`src/rtl/trap_ctrl_pkg.sv`:
```
// Shared types and constants for the trap sequencer and machine timer.
package trap_ctrl_pkg;

  // Raw exception causes reported by the committing instruction.
  typedef enum logic [3:0] {
    EXC_INSTR_MISALIGN = 4'd0,
    EXC_INSTR_FAULT    = 4'd1,
    EXC_ILLEGAL        = 4'd2,
    EXC_BREAKPOINT     = 4'd3,
    EXC_LOAD_MISALIGN  = 4'd4,
    EXC_LOAD_FAULT     = 4'd5,
    EXC_STORE_MISALIGN = 4'd6,
    EXC_STORE_FAULT    = 4'd7,
    EXC_ECALL          = 4'd8
  } exc_code_t;

  typedef enum logic [1:0] {
    ST_IDLE  = 2'd0,
    ST_TRAP  = 2'd1,
    ST_MRET  = 2'd2,
    ST_DRAIN = 2'd3
  } trap_state_t;

  localparam logic [31:0] IRQ_M_TIMER = 32'h8000_0007;

  localparam logic [1:0] PRIV_U = 2'd0;
  localparam logic [1:0] PRIV_M = 2'd3;

  localparam logic [1:0] TMR_MTIME_LO    = 2'd0;
  localparam logic [1:0] TMR_MTIME_HI    = 2'd1;
  localparam logic [1:0] TMR_MTIMECMP_LO = 2'd2;
  localparam logic [1:0] TMR_MTIMECMP_HI = 2'd3;

  // ECALL carries no privilege in its raw code; the mcause value depends on
  // the mode it was executed from (8 = U, 11 = M).
  function automatic logic [31:0] exc_cause(exc_code_t code, logic [1:0] priv);
    if (code == EXC_ECALL) begin
      return 32'd8 + {30'd0, priv};
    end
    return {28'd0, code};
  endfunction

endpackage

```
`src/rtl/trap_ctrl_if.sv`:
```
// Word-addressed bus into the machine timer registers.
interface trap_ctrl_if;
  logic        tmr_req;
  logic        tmr_we;
  logic [1:0]  tmr_addr;
  logic [31:0] tmr_wdata;
  logic [31:0] tmr_rdata;
  logic        tmr_ack;

  modport master (
    output tmr_req, tmr_we, tmr_addr, tmr_wdata,
    input  tmr_rdata, tmr_ack
  );

  modport slave (
    input  tmr_req, tmr_we, tmr_addr, tmr_wdata,
    output tmr_rdata, tmr_ack
  );
endinterface

```
`src/rtl/trap_ctrl_mtimer.sv`:
```
// Machine timer: prescaled 64-bit mtime, mtimecmp, bus slave and mtip compare.
module trap_ctrl_mtimer
  import trap_ctrl_pkg::*;
#(
  parameter int unsigned TIMER_DIV    = 1,
  parameter logic [63:0] MTIMECMP_RST = 64'hFFFF_FFFF_FFFF_FFFF
) (
  input  logic        clk,
  input  logic        rst_n,
  trap_ctrl_if.slave  bus,
  output logic        mtip
);

  localparam int unsigned   PW      = (TIMER_DIV > 1) ? $clog2(TIMER_DIV) : 1;
  localparam logic [PW-1:0] PRE_MAX = PW'(TIMER_DIV - 1);

  logic [PW-1:0] pre_q, pre_d;
  logic [63:0]   mtime_q, mtime_d;
  logic [63:0]   mtimecmp_q, mtimecmp_d;
  logic [31:0]   rdata_q, rdata_d;
  logic          ack_q, ack_d;
  logic          tick;
  logic          wr;
  logic          rd;

  always_comb begin
    // NOTE: every variable gets a default before any branch so no latch is inferred.
    tick       = (pre_q == PRE_MAX);
    pre_d      = tick ? '0 : pre_q + 1'b1;
    wr         = bus.tmr_req & bus.tmr_we;
    rd         = bus.tmr_req & ~bus.tmr_we;
    mtime_d    = tick ? mtime_q + 64'd1 : mtime_q;
    mtimecmp_d = mtimecmp_q;
    rdata_d    = '0;
    ack_d      = bus.tmr_req;

    // A write to an mtime half overrides (and thereby drops) that cycle's increment.
    if (wr) begin
      case (bus.tmr_addr)
        TMR_MTIME_LO:    mtime_d    = {mtime_q[63:32], bus.tmr_wdata};
        TMR_MTIME_HI:    mtime_d    = {bus.tmr_wdata, mtime_q[31:0]};
        TMR_MTIMECMP_LO: mtimecmp_d = {mtimecmp_q[63:32], bus.tmr_wdata};
        TMR_MTIMECMP_HI: mtimecmp_d = {bus.tmr_wdata, mtimecmp_q[31:0]};
        default: ;
      endcase
    end

    if (rd) begin
      case (bus.tmr_addr)
        TMR_MTIME_LO:    rdata_d = mtime_q[31:0];
        TMR_MTIME_HI:    rdata_d = mtime_q[63:32];
        TMR_MTIMECMP_LO: rdata_d = mtimecmp_q[31:0];
        TMR_MTIMECMP_HI: rdata_d = mtimecmp_q[63:32];
        default: ;
      endcase
    end
  end

  always_ff @(posedge clk) begin
    // NOTE: sequential state uses non-blocking assignments so every flop samples pre-edge values.
    if (!rst_n) begin
      pre_q      <= '0;
      mtime_q    <= '0;
      mtimecmp_q <= MTIMECMP_RST;
      rdata_q    <= '0;
      ack_q      <= 1'b0;
    end else begin
      pre_q      <= pre_d;
      mtime_q    <= mtime_d;
      mtimecmp_q <= mtimecmp_d;
      rdata_q    <= rdata_d;
      ack_q      <= ack_d;
    end
  end

  assign bus.tmr_rdata = rdata_q;
  assign bus.tmr_ack   = ack_q;
  assign mtip          = (mtime_q >= mtimecmp_q);

endmodule

```
`src/rtl/trap_ctrl.sv`:
```
// Trap sequencer: arbitrates exceptions, mret and the timer interrupt, pulses the
// CSR file, and redirects/flushes the pipeline; owns the machine timer.
module trap_ctrl
  import trap_ctrl_pkg::*;
#(
  parameter int unsigned TIMER_DIV    = 1,
  parameter logic [63:0] MTIMECMP_RST = 64'hFFFF_FFFF_FFFF_FFFF
) (
  input  logic        clk,
  input  logic        rst_n,
  input  logic        exc_valid,
  input  exc_code_t   exc_code,
  input  logic [31:0] exc_pc,
  input  logic [31:0] exc_val,
  input  logic        mret_req,
  input  logic        retire_valid,
  input  logic [31:0] retire_next_pc,
  input  logic [31:0] mtvec_in,
  input  logic [31:0] mepc_in,
  input  logic        mtie,
  input  logic        mstatus_mie,
  input  logic [1:0]  priv_mode,
  output logic        trap_enter,
  output logic [31:0] trap_cause,
  output logic [31:0] trap_pc,
  output logic [31:0] trap_val,
  output logic        mret_exec,
  output logic        flush,
  output logic        redirect_valid,
  output logic [31:0] redirect_pc,
  output logic        busy,
  trap_ctrl_if.slave  tmr,
  output logic        mtip
);

  trap_state_t state_q, state_d;
  logic        trap_enter_q, trap_enter_d;
  logic        mret_exec_q, mret_exec_d;
  logic        flush_q, flush_d;
  logic        redirect_valid_q, redirect_valid_d;
  logic [31:0] redirect_pc_q, redirect_pc_d;
  logic [31:0] trap_cause_q, trap_cause_d;
  logic [31:0] trap_pc_q, trap_pc_d;
  logic [31:0] trap_val_q, trap_val_d;
  logic        irq;

  trap_ctrl_mtimer #(
    .TIMER_DIV    (TIMER_DIV),
    .MTIMECMP_RST (MTIMECMP_RST)
  ) u_mtimer (
    .clk   (clk),
    .rst_n (rst_n),
    .bus   (tmr),
    .mtip  (mtip)
  );

  always_comb begin
    irq = mtip & mtie & ((priv_mode == PRIV_U) | mstatus_mie)
        & retire_valid & ~exc_valid & ~mret_req;

    state_d          = state_q;
    trap_enter_d     = 1'b0;
    mret_exec_d      = 1'b0;
    flush_d          = 1'b0;
    redirect_valid_d = 1'b0;
    redirect_pc_d    = '0;
    trap_cause_d     = '0;
    trap_pc_d        = '0;
    trap_val_d       = '0;

    case (state_q)
      ST_IDLE: begin
        if (exc_valid) begin
          state_d      = ST_TRAP;
          trap_cause_d = exc_cause(exc_code, priv_mode);
          trap_pc_d    = exc_pc;
          trap_val_d   = exc_val;
        end else if (mret_req && (priv_mode == PRIV_U)) begin
          // mret is privileged: from U-mode it becomes an illegal instruction trap.
          state_d      = ST_TRAP;
          trap_cause_d = {28'd0, EXC_ILLEGAL};
          trap_pc_d    = exc_pc;
        end else if (mret_req) begin
          state_d = ST_MRET;
        end else if (irq) begin
          state_d      = ST_TRAP;
          trap_cause_d = IRQ_M_TIMER;
          trap_pc_d    = retire_next_pc;
        end
      end
      ST_TRAP, ST_MRET: state_d = ST_DRAIN;
      default:          state_d = ST_IDLE;
    endcase

    if (state_q == ST_IDLE && state_d == ST_TRAP) begin
      trap_enter_d     = 1'b1;
      flush_d          = 1'b1;
      redirect_valid_d = 1'b1;
      redirect_pc_d    = mtvec_in & 32'hFFFF_FFFC;
    end

    if (state_q == ST_IDLE && state_d == ST_MRET) begin
      mret_exec_d      = 1'b1;
      flush_d          = 1'b1;
      redirect_valid_d = 1'b1;
      redirect_pc_d    = mepc_in;
    end

    // busy also covers the accepting cycle so commit holds the trapping instruction.
    busy = (state_q != ST_IDLE) | exc_valid | mret_req | irq;
  end

  always_ff @(posedge clk) begin
    if (!rst_n) begin
      state_q          <= ST_IDLE;
      trap_enter_q     <= 1'b0;
      mret_exec_q      <= 1'b0;
      flush_q          <= 1'b0;
      redirect_valid_q <= 1'b0;
      redirect_pc_q    <= '0;
      trap_cause_q     <= '0;
      trap_pc_q        <= '0;
      trap_val_q       <= '0;
    end else begin
      state_q          <= state_d;
      trap_enter_q     <= trap_enter_d;
      mret_exec_q      <= mret_exec_d;
      flush_q          <= flush_d;
      redirect_valid_q <= redirect_valid_d;
      redirect_pc_q    <= redirect_pc_d;
      trap_cause_q     <= trap_cause_d;
      trap_pc_q        <= trap_pc_d;
      trap_val_q       <= trap_val_d;
    end
  end

  assign trap_enter     = trap_enter_q;
  assign mret_exec      = mret_exec_q;
  assign flush          = flush_q;
  assign redirect_valid = redirect_valid_q;
  assign redirect_pc    = redirect_pc_q;
  assign trap_cause     = trap_cause_q;
  assign trap_pc        = trap_pc_q;
  assign trap_val       = trap_val_q;

endmodule
```
`src/flat_wrapper.sv`:
```
// flat-port wrapper written by rule: the top's interface ports become plain ports
module trap_ctrl_flat import trap_ctrl_pkg::*;
#(
  parameter int unsigned TIMER_DIV    = 1,
  parameter logic [63:0] MTIMECMP_RST = 64'hFFFF_FFFF_FFFF_FFFF
)
  (clk, rst_n, exc_valid, exc_code, exc_pc, exc_val, mret_req, retire_valid, retire_next_pc, mtvec_in, mepc_in, mtie, mstatus_mie, priv_mode, trap_enter, trap_cause, trap_pc, trap_val, mret_exec, flush, redirect_valid, redirect_pc, busy, mtip, tmr_tmr_req, tmr_tmr_we, tmr_tmr_addr, tmr_tmr_wdata, tmr_tmr_rdata, tmr_tmr_ack);
  trap_ctrl_if tmr_i ();
  input  logic clk;
  input  logic rst_n;
  input  logic exc_valid;
  input  exc_code_t exc_code;
  input  logic [31:0] exc_pc;
  input  logic [31:0] exc_val;
  input  logic mret_req;
  input  logic retire_valid;
  input  logic [31:0] retire_next_pc;
  input  logic [31:0] mtvec_in;
  input  logic [31:0] mepc_in;
  input  logic mtie;
  input  logic mstatus_mie;
  input  logic [1:0] priv_mode;
  output logic trap_enter;
  output logic [31:0] trap_cause;
  output logic [31:0] trap_pc;
  output logic [31:0] trap_val;
  output logic mret_exec;
  output logic flush;
  output logic redirect_valid;
  output logic [31:0] redirect_pc;
  output logic busy;
  output logic mtip;
  input wire logic [$bits(tmr_i.tmr_req)-1:0] tmr_tmr_req;
  input wire logic [$bits(tmr_i.tmr_we)-1:0] tmr_tmr_we;
  input wire logic [$bits(tmr_i.tmr_addr)-1:0] tmr_tmr_addr;
  input wire logic [$bits(tmr_i.tmr_wdata)-1:0] tmr_tmr_wdata;
  output wire logic [$bits(tmr_i.tmr_rdata)-1:0] tmr_tmr_rdata;
  output wire logic [$bits(tmr_i.tmr_ack)-1:0] tmr_tmr_ack;
  assign tmr_i.tmr_req = tmr_tmr_req;
  assign tmr_i.tmr_we = tmr_tmr_we;
  assign tmr_i.tmr_addr = tmr_tmr_addr;
  assign tmr_i.tmr_wdata = tmr_tmr_wdata;
  assign tmr_tmr_rdata = tmr_i.tmr_rdata;
  assign tmr_tmr_ack = tmr_i.tmr_ack;
  trap_ctrl #(.TIMER_DIV(TIMER_DIV), .MTIMECMP_RST(MTIMECMP_RST)) u_core (.clk(clk), .rst_n(rst_n), .exc_valid(exc_valid), .exc_code(exc_code), .exc_pc(exc_pc), .exc_val(exc_val), .mret_req(mret_req), .retire_valid(retire_valid), .retire_next_pc(retire_next_pc), .mtvec_in(mtvec_in), .mepc_in(mepc_in), .mtie(mtie), .mstatus_mie(mstatus_mie), .priv_mode(priv_mode), .trap_enter(trap_enter), .trap_cause(trap_cause), .trap_pc(trap_pc), .trap_val(trap_val), .mret_exec(mret_exec), .flush(flush), .redirect_valid(redirect_valid), .redirect_pc(redirect_pc), .busy(busy), .tmr(tmr_i), .mtip(mtip));
endmodule
```
`config.mk`:
```
export PLATFORM = asap7
export DESIGN_NAME = trap_ctrl_flat
export DESIGN_NICKNAME = d
export VERILOG_FILES = /design/src/rtl/trap_ctrl_pkg.sv /design/src/rtl/trap_ctrl_if.sv /design/src/rtl/trap_ctrl_mtimer.sv /design/src/rtl/trap_ctrl.sv /design/src/flat_wrapper.sv
export SDC_FILE = /design/constraint.sdc
export NUM_CORES = 1
export LEC_CHECK = 0
export ABC_AREA = 0
export BUFFER_PORTS_ARGS = -buffer_cell BUFx2_ASAP7_75t_R
export CORE_MARGIN = 0.5
export CORE_UTILIZATION = 30
export CORNER = BC
export CTS_BUF_LIST = BUFx2_ASAP7_75t_R BUFx4_ASAP7_75t_R BUFx8_ASAP7_75t_R
export DETAILED_ROUTE_END_ITERATION = 10
export PLACE_DENSITY = 0.62
export SLEW_MARGIN = 20
export SYNTH_ARGS = -nofsm -noshare
export SYNTH_HDL_FRONTEND = slang
export SYNTH_SLANG_ARGS = --single-unit
export TNS_END_PERCENT = 50
```
`constraint.sdc`:
```
# times in ps, capacitances in fF
create_clock -name clk -period 440 [get_ports clk]
set_input_delay 44 -clock clk [delete_from_list [all_inputs] [get_ports clk]]
set_output_delay 44 -clock clk [all_outputs]
set_load 10 [all_outputs]
```
==> results of run 1 <==
metrics by stage:
step,worst slack (ps),util [%],cells
after floorplan,120,-,1759
after global placement,85.8,33.8,2206
after detailed placement,85.2,33.8,2206
after CTS,36.2,36.7,2420
after global routing,27.0,36.7,2421
final,37.1,36.7,2421
cells in the final DEF, fill, tap and decap left out, types with 26 or more instances in the layout:
cell type / Yosys / routed
BUFx2: 154 / 507
INVx1: 305 / 305
DFFHQNx1: 268 / 268
OA211x2: 142 / 142
NAND2x1: 140 / 140
AO32x1: 107 / 107
OA21x2: 107 / 107
AO21x1: 98 / 98
XNOR2x2: 53 / 53
AND2x2: 46 / 46
AND3x1: 47 / 46
BUFx8: 0 / 46
NOR2x1: 42 / 42
OR4x1: 38 / 38
AO22x1: 31 / 31
OR3x1: 31 / 31
TIELOx1: 1 / 28
OR2x2: 26 / 26
worst min-delay path, delay by kind of cell:
family | cells | cell delay, ps
AND/OR/NAND/NOR | 1 | 10
buffers and inverters | 2 | 23
routing by layer:
| layer | wire, um | up-vias | GRT usage, % | part of all wire, % |
|---|---|---|---|---|
| M1 | - | 6801 | - | - |
| M7 | 2 | - | 0 | 0.033 |
| M5 | 191 | 4 | 2.17 | 3.2 |
| M3 | 2880 | 1327 | 18.7 | 48 |
| M2 | 2190 | 9695 | 21.0 | 36 |
| M6 | 0 | 2 | 0 | 0 |
| M4 | 751 | 179 | 3.04 | 12 |
worst min path at each step:
stage                 startpoint                   end  slack [ps]  depth (start not counted)
5_1_grt              exc_val[25]   u_core.trap_val[25]        0.05                          3
3_5_place_dp         exc_val[22]   u_core.trap_val[22]          56                          2
3_3_place_gp   u_core.state_q[1]     u_core.state_q[1]          55                          1
4_1_cts              exc_val[14]   u_core.trap_val[14]       0.009                          3
6_report             exc_val[25]   u_core.trap_val[25]           4                          3
2_1_floorplan        exc_code[3]  u_core.trap_cause[3]          44                          1
power groups by stage:
stage          combinational [W]  sequential, W  clock, W
2_1_floorplan           0.000436        0.00108         0
3_3_place_gp            0.000543        0.00109         0
3_5_place_dp            0.000545        0.00109         0
4_1_cts                 0.000582        0.00106  0.000864
5_1_grt                 0.000605        0.00106  0.000896
6_report                0.000590        0.00106  0.000852
flip-flops by register name, summed over array words and instances, names as in the netlist:
signal and cells:
u_core.trap_cause 5, u_core.u_mtimer.bus.tmr_ack 1, u_core.state_q 2, u_core.u_mtimer.mtime_q 64, u_core.redirect_pc 32, u_core.trap_val 32, u_core.mret_exec 1, u_core.trap_pc 32
u_core.u_mtimer.pre_q 1, u_core.u_mtimer.mtimecmp_q 64, u_core.u_mtimer.bus.tmr_rdata 32, u_core.flush 1, u_core.trap_enter 1
cells in the mapped netlist:
library cell / instances / share of area, %
AOI22x1: 2 / 0.14
OA211x2: 142 / 7.9
NOR3x1: 3 / 0.23
AO32x1: 107 / 6.0
OA222x2: 1 / 0.083
INVx1: 305 / 6.4
AO221x1: 6 / 0.42
AOI211x1: 2 / 0.17
BUFx2: 154 / 5.4
MAJx2: 4 / 0.25
AND5x1: 4 / 0.22
XNOR2x2: 53 / 4.1
OR4x1: 38 / 1.9
OA22x2: 2 / 0.14
AND3x1: 47 / 2.0
OR5x1: 21 / 1.2
AND2x2: 46 / 1.9
OA21x2: 107 / 5.2
OA221x2: 5 / 0.56
NOR2x1: 42 / 1.8
AO211x2: 1 / 0.11
AND4x1: 20 / 0.97
OAI22x1: 3 / 0.21
OR2x2: 26 / 1.1
OA31x2: 1 / 0.10
AO21x1: 98 / 4.1
OAI21x1: 2 / 0.11
XOR2x2: 3 / 0.23
AO22x1: 31 / 1.9
NAND2x1: 140 / 5.8
OR3x1: 31 / 1.3
XNOR2x1: 1 / 0.083
BUFx3: 4 / 0.17
DFFHQNx1: 268 / 37
AOI21x1: 7 / 0.39
TIELOx1: 1 / 0.021
AO222x2: 4 / 0.33
cell families (layout without fill, tap and decap cells):
logic type      count (synthesis)  count (layout)  share of synthesized area, %
flops                         268             268                          37.3
xor+xnor                       57              57                          4.37
simple gates                  418             418                          18.3
fa+ha+maj                       4               4                         0.250
buf+inv                       463             882                          11.9
other cells                     1              28                        0.0209
compound gates                521             521                          27.9
repair_timing:
item,CTS,global route
hold buffers,153,1
hold endpoints to repair,99,1
gates resized for setup,0,0
cell type report:
| class | count | area (um2) | area share, % |
|---|---|---|---|
| clock inverter | 7 | 0.452 | 0.178 |
| clock buffer | 54 | 8.63 | 3.41 |
| sequential | 268 | 78.1 | 30.8 |
| tie | 28 | 1.22 | 0.483 |
| multi-input combinational | 1000 | 106 | 42.0 |
| tap | 243 | 7.09 | 2.80 |
| inverter | 305 | 13.3 | 5.26 |
| timing repair buffer | 516 | 38.0 | 15.0 |
==> flow_metrics.tcl, run 1 <==
set metrics [dict create \
    min_period_ps 403 \
    drcViolationCount 0 \
    track_usage_pct 9.23 \
    cp_num_buf_inv 1 \
    hpwl_mm 4.24 \
    die_w_um 27.4 \
    cts-root-buf "BUFx8" \
    worstPathCellList "XNOR2x2, AND4x1, AND4x1, AND5x1, OA211x2, OR4x1, AO221x1, AO21x1, BUFx2" \
    ir_drop_uv 4310 \
    outcome "complete, no violations" \
    cp_common_cell "AND4x1" \
    nFillCells 3191 \
    finalSetupTns_ps 0 \
    p_sw_w 0.000751 \
    cellInternalPower_w 0.00175 \
    slew_headroom_pct 12.9 \
    num_rows 97 \
    drive_gt1_share_pct 44.8 \
    cp-end-kind "output port" \
    synth_area_um2 210 \
    numCtsBuffers 36 \
    core_um2 690 \
    synthDistinctLibCells 37 \
    comb_power_share_pct 23.6 \
    critPathTopFamily "simple AND/OR/NAND/NOR gates" \
    cts_tree "built" \
    maxSlewViolCount 0 \
    power_frac_seq_pct 42.4 \
    switching_share_pct 30.0 \
    r2r_end "u_core.trap_pc[19]" \
    rsz0062_at_grt "no" \
    worst_slew_pin_slew_ps 279 \
    fmax_mhz 2480 \
    power-per-cell-area_nw_per_um2 9880 \
    cp_max_fo 8 \
    yosysWarnings 1 \
    clkPwrFrac_pct 34.0 \
    drt_pass1_iterations 4 \
    fin_area_um2 253 \
    postCtsSetupRepairBufs 0 \
    setup_viol 0 \
    wl_per_cell_um 2.48 \
    syn_inst 1732 \
    syn_avg_cell_area_um2 0.121 \
    seq_area_frac_synth_pct 37.3 \
    required_ps 396 \
    total_power_w 0.00250 \
    min_path_type "primary input to flip-flop" \
    min_period_over_period_pct 91.6 \
    grt_overflow 0 \
    maxCapViolCount 0 \
    clkSinkCount 268 \
    clkLatencyLatePin_ps 63 \
    placedInstanceArea_um2 233 \
    crit_cells 9 \
    final_nets 2364 \
    vias_per_cell 7.44 \
    reg2reg_from "u_core.u_mtimer.mtime_q[30]" \
    finalHoldViolCount 0 \
    ant_nets 0 \
    cts_buffer_depth 3 \
    startpoint "u_core.u_mtimer.mtime_q[30]" \
    htree_levels 2 \
    ys_ff_latch 268 \
    grt_pass1_vias 16100 \
    syn2layout_area_growth_pct 20.9 \
    pin_count 376 \
    grt_pass1_wl_mm 8.97 \
    start_kind "flip-flop" \
    worstRegToRegCells 10 \
    power_leakage_nw 164 \
    die_area_um2 752 \
    crit_path_end "busy" \
    path_clk_slew_ps 12 \
    hold_slack_ps 3.77 \
    initial_utilization_pct 30.4 \
    reg2reg_slack_ps 66 \
    dieHeight_um 27.4 \
    path_class "flip-flop to output port" \
    grt_max_degree 100 \
    drt-initial-drc-count 476 \
    antenna_cells 0 \
    place_congestion 0.577 \
    crit_slowest_cell "DFFHQNx1" \
    portBuffers 346 \
    via_count 18000 \
    max_stage_delay_ps 56 \
    drt_wl_total_mm 6.02 \
    crit_arrival_ps 359 \
    skew_ps 3.79 \
]
(Power assumes the default switching activity.)
==> inputs of run 2 (changes only) <==
--- a/config.mk
+++ b/config.mk
@@ -16,5 +16,7 @@
 export SLEW_MARGIN = 20
 export SYNTH_ARGS = -nofsm -noshare
 export SYNTH_HDL_FRONTEND = slang
+export SYNTH_HIERARCHICAL = 1
+export SYNTH_MINIMUM_KEEP_SIZE = 0
 export SYNTH_SLANG_ARGS = --single-unit
 export TNS_END_PERCENT = 50
==> flow_metrics.tcl, run 2 <==
set metrics [dict create \
    outcome "complete, no violations" \
    cts_resized 0 \
    num_rows 97 \
    cts_buffer_depth 3 \
    synth_compound_area_share_pct 27.3 \
    cts_tree "built" \
    rsz0062_at_grt "no" \
    path_clk_slew_ps 11 \
    synthArstFlopShare_pct 0 \
    multi_input_area_um2 106 \
    wl_m4_um 692 \
    yosysWarnings 34 \
    start_kind "flip-flop" \
    min_period_over_period_pct 93.5 \
    synthAdderAreaFrac_pct 0.377 \
    syn_inst 1693 \
    via_count 17900 \
    track_usage_pct 9.47 \
    setup_viol 0 \
    synth_area_leaders "DFFHQNx1 37%, OA211x2 8.1%, INVx1 6.1%, NAND2x1 5.7%, OA21x2 4.9%" \
    wl_per_cell_um 2.52 \
    power_leakage_nw 166 \
    ir_drop_uv 4390 \
    grt_pass1_wl_mm 9.11 \
    synthTopCellsByCount "291 x INVx1, 268 x DFFHQNx1, 145 x OA211x2" \
    drt-initial-drc-count 460 \
    final_cell_mix "555 x BUFx2, 291 x INVx1, 268 x DFFHQNx1" \
    ant_nets 0 \
    final_cells 2445 \
    synth_area_um2 209 \
    power-per-cell-area_nw_per_um2 9800 \
    cts-root-buf "BUFx8" \
    dieHeight_um 27.4 \
    skew_ps 3.84 \
    dpl.cell_count 2182 \
    finalHoldViolCount 0 \
    core_um2 689 \
    vias_per_cell 7.30 \
    portBuffers 346 \
    postCtsSetupRepairBufs 0 \
    drive_gt1_share_pct 47.5 \
    synth_comb_area_leader "compound AO/OA/AOI/OAI gates" \
    drt_pass1_iterations 5 \
    drcViolationCount 0 \
    reg2reg_slack_ps 54 \
    final_nets 2392 \
    finalSetupTns_ps 0 \
    nFillCells 3068 \
    ys_ff_latch 268 \
    grt_max_degree 133 \
    maxSlewViolCount 0 \
    startpoint "u_core/u_mtimer/mtime_q[62]" \
    htree_levels 2 \
    min_from "exc_val[9]" \
    die_area_um2 749 \
    cp-end-kind "output port" \
    synth_most_common_cell "INVx1" \
    syn_avg_cell_area_um2 0.123 \
    maxCapViolCount 0 \
    place_congestion 0.577 \
    hpwl_mm 4.32 \
    initial_utilization_pct 30.3 \
    synthDistinctLibCells 42 \
    synthSimpleGateAreaFrac_pct 19.7 \
    antenna_cells 0 \
    yosysTopAreaCellShare_pct 37.5 \
    m3_length_mm 2.99 \
    final_common_cell "BUFx2" \
    min_period_ps 411 \
    synth_xor_area_share_pct 3.70 \
    utilization_pct 37.2 \
    pin_count 376 \
    clkSinkCount 268 \
    yosys_most_used_dff "DFFHQNx1" \
    grt_overflow 0 \
    worst_slew_pin_slew_ps 202 \
    seq_area_frac_synth_pct 37.5 \
    path_class "flip-flop to output port" \
    min_path_type "primary input to flip-flop" \
    reg_top3 "u_core/u_mtimer/mtime_q (64), u_core/u_mtimer/mtimecmp_q (64)" \
    crit_arrival_ps 367 \
    m2Wirelength_mm 2.24 \
    fin_area_um2 256 \
    clkLatencyLatePin_ps 64 \
    required_ps 396 \
    cp_max_fo 5 \
    die_w_um 27.4 \
    grt_pass1_vias 16100 \
    reg2reg_from "u_core/u_mtimer/mtime_q[62]" \
    numCtsBuffers 36 \
    syn2layout_area_growth_pct 22.9 \
    placedInstanceArea_um2 233 \
    area.sequential_um2 78.1 \
    drt_wl_total_mm 6.16 \
    fmax_mhz 2430 \
    yosys.area.top_type "DFFHQNx1" \
    slew_headroom_pct 36.7 \
]
[run 2: changes by cell type in the layout (fill, tap and decap cells not counted), moves of 5 or more]
cell     previous run  this run
AND2x2             46        53
AO22x2              0        27
BUFx2             507       555
AND4x1             18        12
OA21x2            107       101
AO21x1             98        70
AO32x1            107        68
OAI21x1             2         7
INVx1             305       291
AND3x1             46        54
NOR3x1              3        11
XNOR2x2            53        44
AO221x1             6        17
[run 2: what timing repair did]
action,in CTS,in global routing
setup endpoints to repair,0,0
hold buffers,205,0
endpoints found under the hold margin,100,0
[run 2: final timing paths]
check,to,cells past startpoint
setup / recovery,busy,10
setup reg to reg,u_core/redirect_pc[15],11
hold reg to reg,u_core/u_mtimer/mtimecmp_q[0],2
hold / removal,u_core/trap_val[9],3
[run 2: per-layer routing]
metal,vias up,GRT usage [%]
M1,6804,-
M2,9558,20.9
M3,1283,19.3
M4,210,3.25
M5,4,2.66
M6,0,0
M7,-,0
[run 2: critical path, stage by stage, from the launching register on]
cell	delay [ps]
DFFHQNx1	50
XNOR2x2	26
OA211x2	20
OA211x2	22
AND3x1	24
AND5x1	33
AO221x1	26
AO31x2	24
AND4x1	31
AO21x1	16
BUFx2	26
[run 2: layout make-up]
type | count | area share [%]
multi-input combinational | 987 | 41.5
sequential | 268 | 30.5
timing repair buffer | 571 | 16.5
inverter | 291 | 4.96
clock buffer | 47 | 3.01
tap | 243 | 2.76
tie | 28 | 0.478
clock inverter | 10 | 0.262
[run 2: cell families (layout without fill, tap and decap cells)]
logic type,after synthesis,in the layout
AO/OA/AOI/OAI,495,495
XOR/XNOR,48,48
adder cells (fa/ha/maj),6,6
buffers and inverters,436,919
flip-flops,268,268
other,2,28
AND/OR/NAND/NOR,438,438
[run 2: report_power, final]
| part | total, W | switching [W] | leakage (nW) | internal [W] |
|---|---|---|---|---|
| registers | 0.00107 | 0.0000404 | 41.6 | 0.00103 |
| clock network | 0.000808 | 0.000356 | 7.03 | 0.000453 |
| logic | 0.000631 | 0.000386 | 117 | 0.000245 |
[run 2: per-stage QoR]
stage                     hold slack [ps]  power (W)  setup slack, ps
final                                5.65    0.00251             28.7
after global placement               55.9    0.00166             70.0
after global routing                0.127    0.00258             17.3
after CTS                           0.223    0.00252             25.6
after floorplan                      44.0    0.00155              109
after detailed placement             54.8    0.00167             65.7
==> inputs of run 3 (changes only) <==
--- a/config.mk
+++ b/config.mk
@@ -5,14 +5,14 @@
 export SDC_FILE = /design/constraint.sdc
 export NUM_CORES = 1
 export LEC_CHECK = 0
-export ABC_AREA = 0
+export ABC_AREA = 1
 export BUFFER_PORTS_ARGS = -buffer_cell BUFx2_ASAP7_75t_R
 export CORE_MARGIN = 0.5
 export CORE_UTILIZATION = 30
 export CORNER = BC
 export CTS_BUF_LIST = BUFx2_ASAP7_75t_R BUFx4_ASAP7_75t_R BUFx8_ASAP7_75t_R
 export DETAILED_ROUTE_END_ITERATION = 10
-export PLACE_DENSITY = 0.62
+export PLACE_DENSITY = 0.61
 export SLEW_MARGIN = 20
 export SYNTH_ARGS = -nofsm -noshare
 export SYNTH_HDL_FRONTEND = slang
==> flow_metrics.tcl, run 3 <==
set metrics [dict create \
    outcome "complete, no violations" \
    switching_share_pct 32.2 \
    clkPwrFrac_pct 33.4 \
    num_rows 105 \
    finalHoldViolCount 0 \
    required_ps 396 \
    track_usage_pct 9.57 \
    min_path_type "primary input to flip-flop" \
    maxSlewViolCount 0 \
    grt_max_degree 67 \
    postCtsHoldBufs 259 \
    hold_slack_ps 3.09 \
    grt_util_m4_pct 2.97 \
    postCtsSetupRepairBufs 0 \
    via_count 20100 \
    drive_gt1_share_pct 36.9 \
    place_congestion 0.627 \
    cts_resized 0 \
    power_frac_seq_pct 40.3 \
    final_common_cell "BUFx2" \
    rsz0062_at_grt "no" \
    cts_buffer_depth 3 \
    syn_avg_cell_area_um2 0.121 \
    cts_tree "built" \
    setup_viol 0 \
    power-per-cell-area_nw_per_um2 9070 \
    ys_ff_latch 268 \
    min_period_over_period_pct 92.7 \
    ir_drop_uv 2600 \
    antenna_cells 0 \
    numCtsBuffers 35 \
    ant_nets 0 \
    finalSetupTns_ps 0 \
    cellInternalPower_w 0.00181 \
    slew_headroom_pct 57.2 \
    synthArstFlopShare_pct 0 \
    synthTopCellsByCount "380 x INVx1, 268 x DFFHQNx1, 200 x NAND2x1" \
    final_cell_mix "612 x BUFx2, 378 x INVx1, 268 x DFFHQNx1" \
    clkSinkCount 268 \
    yosys.area.top_type "DFFHQNx1" \
    cp-end-kind "output port" \
    synth_area_um2 242 \
    path_class "flip-flop to output port" \
    power_leakage_nw 175 \
    crit_arrival_ps 364 \
    path_clk_slew_ps 13 \
    worst_slew_pin_slew_ps 137 \
    pin_count 376 \
    min_period_ps 408 \
    synthDistinctLibCells 44 \
    p_sw_w 0.000858 \
    drt-initial-drc-count 384 \
    fmax_mhz 2450 \
    wl_per_cell_um 2.51 \
    nFillCells 3695 \
    yosysTopAreaCellShare_pct 32.3 \
    reg_top3 "u_core/u_mtimer/mtime_q (64), u_core/u_mtimer/mtimecmp_q (64)" \
    grtUsagem3_pct 19.3 \
    m2_usage_pct 22.4 \
    skew_ps 4.08 \
    syn2layout_area_growth_pct 21.5 \
    drt_pass1_iterations 4 \
    clkLatencyLatePin_ps 64 \
    dieHeight_um 29.4 \
    initial_utilization_pct 30.1 \
    final_nets 2748 \
    drt_wl_total_mm 7.10 \
    portBuffers 346 \
    syn_inst 2004 \
    hpwl_mm 5.09 \
    comb_power_share_pct 26.2 \
    seq_area_frac_synth_pct 32.3 \
    maxCapViolCount 0 \
    grt_overflow 0 \
    synth_most_common_cell "INVx1" \
    yosys_most_used_dff "DFFHQNx1" \
    start_kind "flip-flop" \
    synth_area_leaders "DFFHQNx1 32%, NAND2x1 7.2%, INVx1 6.9%, AO21x1 5.7%, AOI21x1 4.4%" \
    vias_per_cell 7.09 \
    htree_levels 2 \
    grt_pass1_wl_mm 10.3 \
    core_um2 804 \
    cts-root-buf "BUFx8" \
    drcViolationCount 0 \
    cp_max_fo 7 \
    grt_pass1_vias 18200 \
    top_usage_layer "M2" \
    die_w_um 29.4 \
    die_area_um2 864 \
    yosysWarnings 34 \
]
run 3: cell types whose count changed after synthesis, sizes merged, moves of 59 or more:
cell,change
AO21,+86
AO32,-64
AOI21,+82
INV,+98
NAND2,+78
NAND3,+59
NOR2,+93
OA211,-129
OAI21,+70
run 3: stage by stage:
| step | std cells | util [%] | setup WS, ps | instance area (um2) | total power (W) |
|---|---|---|---|---|---|
| after global placement | 2504 | 32.9 | 102 | 265 | 0.00172 |
| after floorplan | 2030 | - | 114 | 243 | 0.00159 |
| after global routing | 2828 | 36.6 | 19.2 | 294 | 0.00273 |
| after CTS | 2826 | 36.5 | 31.5 | 293 | 0.00266 |
| final | 2828 | 36.6 | 32.1 | 294 | 0.00266 |
| after detailed placement | 2504 | 32.9 | 100 | 265 | 0.00172 |
run 3: cells by family after synthesis:
| logic type | Yosys count | share of synthesized area [%] |
|---|---|---|
| AO/OA/AOI/OAI | 559 | 26.5 |
| XOR/XNOR | 37 | 2.48 |
| flip-flops | 268 | 32.3 |
| adder cells (fa/ha/maj) | 27 | 1.46 |
| buffers and inverters | 549 | 12.9 |
| other | 2 | 0.0362 |
| AND/OR/NAND/NOR | 562 | 24.3 |
run 3: cell type report:
class | count | area (um2) | area share, %
Clock buffer | 56 | 9.08 | 3.09
Timing Repair Buffer | 632 | 47.3 | 16.1
Sequential cell | 268 | 78.1 | 26.6
Tie cell | 28 | 1.22 | 0.417
Clock inverter | 7 | 0.452 | 0.154
Multi-Input combinational cell | 1185 | 133 | 45.1
Inverter | 389 | 17.3 | 5.90
Tap cell | 263 | 7.67 | 2.61
run 3: metal layers:
metal / vias to the layer above / routed length, um / part of all wire, %
M3: 1519 / 3350 / 47
M6: 0 / 0 / 0
M4: 186 / 889 / 13
M2: 10900 / 2660 / 38
M1: 7506 / - / -
M7: - / 0 / 0
M5: 0 / 193 / 2.7
run 3: critical path: stages, from the launching register on:
cell	delay, ps
DFFHQNx1	64
INVx1	21
NAND2x1	14
AO21x1	20
AOI211x1	16
NAND3x1	24
NOR2x1	15
NAND2x1	12
OAI21x1	12
AND2x2	21
NAND2x2	10
NOR2x2	12
OR4x1	26
BUFx2	27
run 3: power by group through the flow:
stage / Sequential (W) / Combinational (W) / Clock [W]
global route: 0.00108 / 0.000720 / 0.000934
CTS: 0.00107 / 0.000688 / 0.000901
finish: 0.00107 / 0.000699 / 0.000891
floorplan: 0.00109 / 0.000507 / 0
detailed placement: 0.00110 / 0.000620 / 0
global placement: 0.00110 / 0.000616 / 0
run 3: worst paths after layout:
| path | to | from | slack (ps) | cells after the start |
|---|---|---|---|---|
| max | busy | u_core/u_mtimer/mtime_q[39] | 32 | 13 |
| min | u_core/u_mtimer/mtime_q[41] | tmr_tmr_wdata[9] | 3 | 3 |
| max reg2reg | u_core/trap_pc[5] | u_core/u_mtimer/mtime_q[39] | 83 | 15 |
| min reg2reg | u_core/u_mtimer/bus.tmr_rdata[1] | u_core/u_mtimer/mtimecmp_q[33] | 46 | 2 |
